## src/rtl/csr_queue_writer.sv

```systemverilog
// Write side of the CSR instruction queue: accepts dispatch writes, exposes the entry
// array flat, publishes a Gray write pointer and synchronizes the reader's Gray pointer.
module csr_queue_writer #(
  parameter int unsigned DEPTH       = 16,
  parameter int unsigned WIDTH       = 113,
  parameter int unsigned SYNC_STAGES = 2,
  localparam int unsigned AW         = $clog2(DEPTH),
  localparam int unsigned PW         = AW + 1
) (
  input  logic                   clk,
  input  logic                   rstn,
  input  logic                   i_Valid_1,
  output logic                   o_Ready_1,
  input  logic [WIDTH-1:0]       i_Instruction_113,
  output logic [DEPTH*WIDTH-1:0] o_InstructionToCsrIssue_1808,
  output logic [PW-1:0]          o_CsrGray_5,
  input  logic [PW-1:0]          i_CsrReadGray_5,
  output logic                   o_CsrFull_1,
  output logic [PW-1:0]          o_CsrCount_5
);

  // Handshake: a write happens on a rising clk edge where i_Valid_1 && o_Ready_1;
  // o_Ready_1 depends only on registers, never on i_Valid_1.

  logic [PW-1:0]                  wr_bin_q, wr_bin_d;
  logic [PW-1:0]                  wr_gray_q, wr_gray_d;
  logic [PW-1:0]                  pub_gray_q, pub_gray_d;
  logic [SYNC_STAGES-1:0][PW-1:0] rd_sync_q, rd_sync_d;
  logic [DEPTH-1:0][WIDTH-1:0]    mem_q, mem_d;
  logic                           rstn_q, rstn_d;

  logic [PW-1:0] rd_gray;
  logic [PW-1:0] rd_bin;
  logic          full;
  logic          wr_en;

  assign rd_gray = rd_sync_q[SYNC_STAGES-1];

  always_comb begin
    rd_bin = '0;
    for (int i = 0; i < PW; i++) begin
      rd_bin[i] = ^(rd_gray >> i);
    end
  end

  // Full when the writer is exactly one lap ahead: top two Gray bits inverted.
  assign full  = (wr_gray_q == {~rd_gray[PW-1:PW-2], rd_gray[PW-3:0]});
  assign wr_en = i_Valid_1 && !full && rstn_q;

  always_comb begin
    wr_bin_d  = wr_bin_q;
    wr_gray_d = wr_gray_q;
    mem_d     = mem_q;
    if (wr_en) begin
      mem_d[wr_bin_q[AW-1:0]] = i_Instruction_113;
      wr_bin_d                = wr_bin_q + PW'(1);
      wr_gray_d               = (wr_bin_d >> 1) ^ wr_bin_d;
    end
    // Publishing one cycle late keeps entry data stable before the reader sees it.
    pub_gray_d = wr_gray_q;
    rd_sync_d  = {rd_sync_q[SYNC_STAGES-2:0], i_CsrReadGray_5};
    rstn_d     = 1'b1;
  end

  always_ff @(posedge clk) begin
    if (!rstn) begin
      wr_bin_q   <= '0;
      wr_gray_q  <= '0;
      pub_gray_q <= '0;
      rd_sync_q  <= '0;
      mem_q      <= '0;
      rstn_q     <= 1'b0;
    end else begin
      wr_bin_q   <= wr_bin_d;
      wr_gray_q  <= wr_gray_d;
      pub_gray_q <= pub_gray_d;
      rd_sync_q  <= rd_sync_d;
      mem_q      <= mem_d;
      rstn_q     <= rstn_d;
    end
  end

  assign o_Ready_1                    = !full && rstn_q;
  assign o_CsrFull_1                  = full;
  assign o_CsrCount_5                 = wr_bin_q - rd_bin;
  assign o_CsrGray_5                  = pub_gray_q;
  assign o_InstructionToCsrIssue_1808 = mem_q;

endmodule

```

## config.mk

```make
export PLATFORM = asap7
export DESIGN_NAME = csr_queue_writer
export DESIGN_NICKNAME = d
export VERILOG_FILES = /design/src/rtl/csr_queue_writer.sv
export SDC_FILE = /design/constraint.sdc
export NUM_CORES = 2
export LEC_CHECK = 0
export ABC_CLOCK_PERIOD_IN_PS = 560
export BUFFER_PORTS_ARGS = -buffer_cell BUFx2_ASAP7_75t_R
export CORE_AREA = 1.2 1.2 66 66.2
export CORNER = TC
export DETAILED_ROUTE_END_ITERATION = 10
export DIE_AREA = 0 0 67.2 67.4
export HOLD_SLACK_MARGIN = 15.0
export SLEW_MARGIN = 40
export SYNTH_ARGS = -nofsm -noshare
export SYNTH_HDL_FRONTEND = slang
export SYNTH_SLANG_ARGS = --single-unit
```

## constraint.sdc

```tcl
# times in ps, capacitances in fF
create_clock -name clk -period 560 [get_ports clk]
set_clock_uncertainty 15 [all_clocks]
set_input_delay 56 -clock clk [delete_from_list [all_inputs] [get_ports clk]]
set_output_delay 56 -clock clk [all_outputs]
set_load 0.5 [all_outputs]
```

== Word level (Yosys, flattened, before mapping) ==
Index checks and enable logic that the tools add are counted.
Widths: inputs -> output; s select.
Storage, ports and cells
  bits in registers: 1834
  input port bits: 121
  output and inout bits: 1820
  word-level logic and storage cells: 43
Cells by class
  add/subtract/negate cells: 2
  magnitude comparators: 2
  equality and inequality tests: 1
  muxes and demuxes: 4
  bitwise operators: 2
  reduce and logical (&&, ||, !) cells: 10
Operators by type and width (count)
  $bwmux 1808: 1
  $demux 113 s4: 1
  $mux 113: 1
  $reduce_xor 5->1: 5
  $add 5x1->5 const B: 1
  $eq 5x5->1: 1
  $lt 4x5->1 const B: 1
  $sub 5x5->5: 1
  $xor 4x5->5: 1
  $ge 4x1->1 const B: 1
  $logic_and 1x1->1: 4
  $not 2->2: 1
  $logic_not 1->1: 1
  $mux 1: 1

== Logic depth before layout (Yosys ltp) ==
  depth in word-level cells: 5
  gate-level depth with buffers: 10

== Least setup slack after synthesis ==
No wires, ideal clock.
  path kind: register to output
  from: register rd_sync_q (netlist bit rd_gray[4])
  to: output port o_CsrCount_5[3]
  data arrival time: 374.3 ps
  slack: 114.7 ps
  cell stages (with the launch flop): 11
  path buffers: 0
  path through: DFFHQNx1 > XOR2x2 > XOR2x2 > INVx1 > OA211x2 > OR2x2 > FAx1 > INVx1 > FAx1 > XNOR2x2 > XNOR2x2
Between the ends
  word-level cells in the longest chain between the ends: 2
RTL lines
  start, declared: RTL line 28  | logic [SYNC_STAGES-1:0][PW-1:0] rd_sync_q, rd_sync_d;
  start signal, assigned: RTL line 77  | rd_sync_q <= rd_sync_d;
  $reduce_xor 5->1: RTL line 42  | rd_bin[i] = ^(rd_gray >> i);
  $sub 5x5->5 *: RTL line 85  | assign o_CsrCount_5 = wr_bin_q - rd_bin;
  end, declared: RTL line 19  | output logic [PW-1:0] o_CsrCount_5
Mark *: on every way between the ends. The rest lies on a longest branch, timed or not.

== Final worst setup path ==
  from: register rd_sync_q (netlist bit rd_gray[4])
  to: output port o_CsrCount_5[4]
The elaborated chain is that of the path after synthesis.

==> flow_metrics.py <==
metrics = {
    "timing": {
        "period_share_pct": 102,
        "finalHoldViolations": 0,
        "fin_ws_ps": -12.6,
        "worst_pin_slew_ps": 290,
        "slew_viol_final": 0,
        "fmax_mhz": 1750,
        "grt_setup_unrepaired": "yes",
        "finalSetupViolCount": 2,
        "relSlewSlack_pct": 9.32,
        "fin_crit_ps": 573,
    },
    "clock_network": {
        "clock_sinks": 1833,
        "htreeDepth": 3,
        "clk_path_buf_depth": 4,
        "cts_buffers": 107,
        "cts_tree": "done",
        "clkLatencyLatePin_ps": 125,
        "clk_pin_slew_worst_paths_ps": 17,
        "cts_root_buf": "BUFx16f",
    },
    "global_route": {
        "grt_pass1_vias": 79900,
        "grt_max_degree": 154,
        "grt_usage_pct": 13.1,
        "gr-total-overflow": 0,
        "grt_pass1_wl_mm": 67.7,
    },
    "route": {
        "wl_per_cell_um": 4.75,
        "via_per_inst": 9.21,
        "postRouteAntennaNets": 0,
        "drcViolationCount": 0,
        "vias": 103000,
        "drtIter0Drc": 3130,
        "totalWireLength_mm": 53.0,
        "drt_pass1_iterations": 5,
    },
    "floorplan": {
        "start_util_pct": 26.6,
        "io_pins": 1941,
        "rows": 240,
        "fp.dieW_um": 67.2,
        "coreArea_mm2": 0.00420,
        "die_area_mm2": 0.00453,
        "die_y_um": 67.4,
    },
    "run_status": {
        "failed_checks": "setup timing",
        "status": "finished with violations",
    },
    "critical_path": {
        "crit_type": "reg -> out",
        "r2r_start": "wr_bin_q[4]",
        "crit_path_max_fanout": 4,
        "rr_worst_depth": 10,
        "cp.arrival_ps": 502,
        "cp-start-kind": "register",
        "endpoint_kind": "primary output",
        "required_ps": 489,
        "r2r_slack_ps": 13,
        "rr_endpoint": "o_InstructionToCsrIssue_1808[1315]",
    },
    "min_path": {
        "min_delay_worst_endpoint": "o_InstructionToCsrIssue_1808[794]",
        "hold_depth": 5,
        "hold_class": "in -> reg",
        "hp-start": "i_Instruction_113[3]",
    },
    "cells_and_area": {
        "layout_common_cells": "2400 x BUFx2, 1927 x INVx1, 1832 x DFFHQNx1",
        "post-route-util_pct": 31.9,
        "layout_commonest_cell": "BUFx2",
        "synthToLayoutAreaGrowth_pct": 20.1,
        "layout.nets": 10500,
        "layout-drive-gt1-share_pct": 46.0,
        "antenna_cells": 0,
    },
    "power_and_ir_drop": {
        "power_density_mw_per_mm2": 6190,
        "p_leak_nw": 1450,
        "peakVddDrop_uv": 5110,
        "total_power_mw": 8.28,
    },
    "synthesis": {
        "ys_ff_latch": 1833,
        "synth-main-ff-cell": "DFFHQNx1",
        "syn_nets": 8693,
        "yosysUniqueCellTypes": 35,
        "avgSynthCellArea_um2": 0.130,
        "synth_cells": 8570,
        "yosysSeqAreaShare_pct": 48.0,
        "ys_warn_count": 1,
        "async_reset_ff_share_pct": 0,
        "synth_area_mm2": 0.00111,
    },
    "run": {
        "max_cap_viol_count": 0,
    },
    "placement": {
        "gp_congestion": 0.573,
        "port_buffers": 1940,
        "dpl.hpwl_mm": 34.4,
    },
}
==> Yosys cell counts, types with 3 or more instances <==
master / instances / area [µm²]
OR4x1: 1475 / 151
AO21x1: 235 / 20.6
BUFx2: 816 / 59.5
OR3x1: 9 / 0.787
BUFx4f: 15 / 1.75
AND3x1: 8 / 0.700
AND3x2: 4 / 0.408
OA211x2: 1708 / 199
AND4x1: 14 / 1.43
BUFx12f: 9 / 2.36
XNOR2x2: 7 / 1.12
AND2x2: 12 / 1.05
OA21x2: 107 / 10.9
NAND2x1: 7 / 0.612
XOR2x2: 4 / 0.642
XOR2x1: 3 / 0.525
BUFx6f: 5 / 0.729
AOI211x1: 105 / 18.4
NOR2x1: 13 / 1.14
BUFx3: 235 / 20.6
DFFHQNx1: 1833 / 535
INVx1: 1929 / 84.4
==> what timing repair did <==
action	4_1_cts	5_1_grt
setup endpoints to repair	5	4
setup buffers	7	1
endpoints found under the hold margin	1090	25
pin swaps	8	7
hold buffers	440	11
resized for setup	7	1
==> worst max-delay path by stage <==
| stage | start | end | slack [ps] |
|---|---|---|---|
| 4_1_cts | rd_gray[3] | o_CsrCount_5[3] | -50 |
| 3_5_place_dp | rd_gray[4] | o_CsrCount_5[3] | 60 |
| 2_1_floorplan | rd_gray[4] | o_CsrCount_5[3] | 115 |
| 5_1_grt | rd_gray[3] | o_CsrCount_5[3] | -43 |
| 3_3_place_gp | rd_gray[4] | o_CsrCount_5[2] | -8 |
| 6_report | rd_gray[4] | o_CsrCount_5[4] | -13 |
==> per-layer routing <==
metal  global-route usage (%)  vias up  wire length [µm]
M2                       29.6    56500             17900
M5                       2.59       45              1920
M1                          -    33300                 -
M6                     0.0176        2                34
M3                       24.2    11200             23100
M4                       8.18     1770             10000
M7                    0.00724        -                 4
==> critical path: stages, from the launching register on <==
cell and delay, ps:
DFFHQNx1 56, XOR2x2 34, XOR2x2 39, INVx2 9, OA211x2 38, OR2x2 26
FAx1 26, BUFx3 30, OA22x2 22, AO221x1 30, XNOR2x2 44, BUFx3 23
==> cell families after synthesis <==
logic type      count (synthesis)  share of synthesized area (%)
simple gates                 1551                           14.2
fa+ha+maj                       2                         0.0366
flops                        1833                           48.0
xor+xnor                       15                          0.221
buf+inv                      3011                           15.2
compound gates               2158                           22.4
==> flip-flops by register name (all words and copies together), names as in the netlist <==
signal and count:
pub_gray_d 4, rd_sync_d 5, wr_bin_q 5, o_InstructionToCsrIssue_1808 1808, rd_gray 5, rstn_q 1
o_CsrGray_5 5
==> area by class of cell <==
| type | count | area, µm² |
|---|---|---|
| clock buffer | 160 | 55.1 |
| fill | 18900 | 2860 |
| timing repair buffer | 2756 | 228 |
| clock inverter | 33 | 4.71 |
| inverter | 1931 | 84.7 |
| tap | 722 | 21.1 |
| sequential | 1833 | 535 |
| multi-input combinational | 3726 | 410 |
==> power breakdown <==
part | internal, mW | switching (mW)
clock network | 2.22 | 1.52
registers | 3.92 | 0.0102
logic | 0.189 | 0.417
total | 6.33 | 1.95
==> through the flow <==
stage               hold WS [ps]  TNS (ps)  instances  setup WS, ps  instance area, µm²
global route                15.2      -104      11200         -43.2                1340
floorplan                   30.4         0       8570           115                1110
global placement            39.8     -8.20      10400         -8.20                1220
detailed placement          38.6         0      10500          59.9                1230
finish                      30.7     -24.0      11200         -12.6                1340
CTS                         15.0      -114      11100         -49.8                1320
Power figures use the tool's default switching activity.
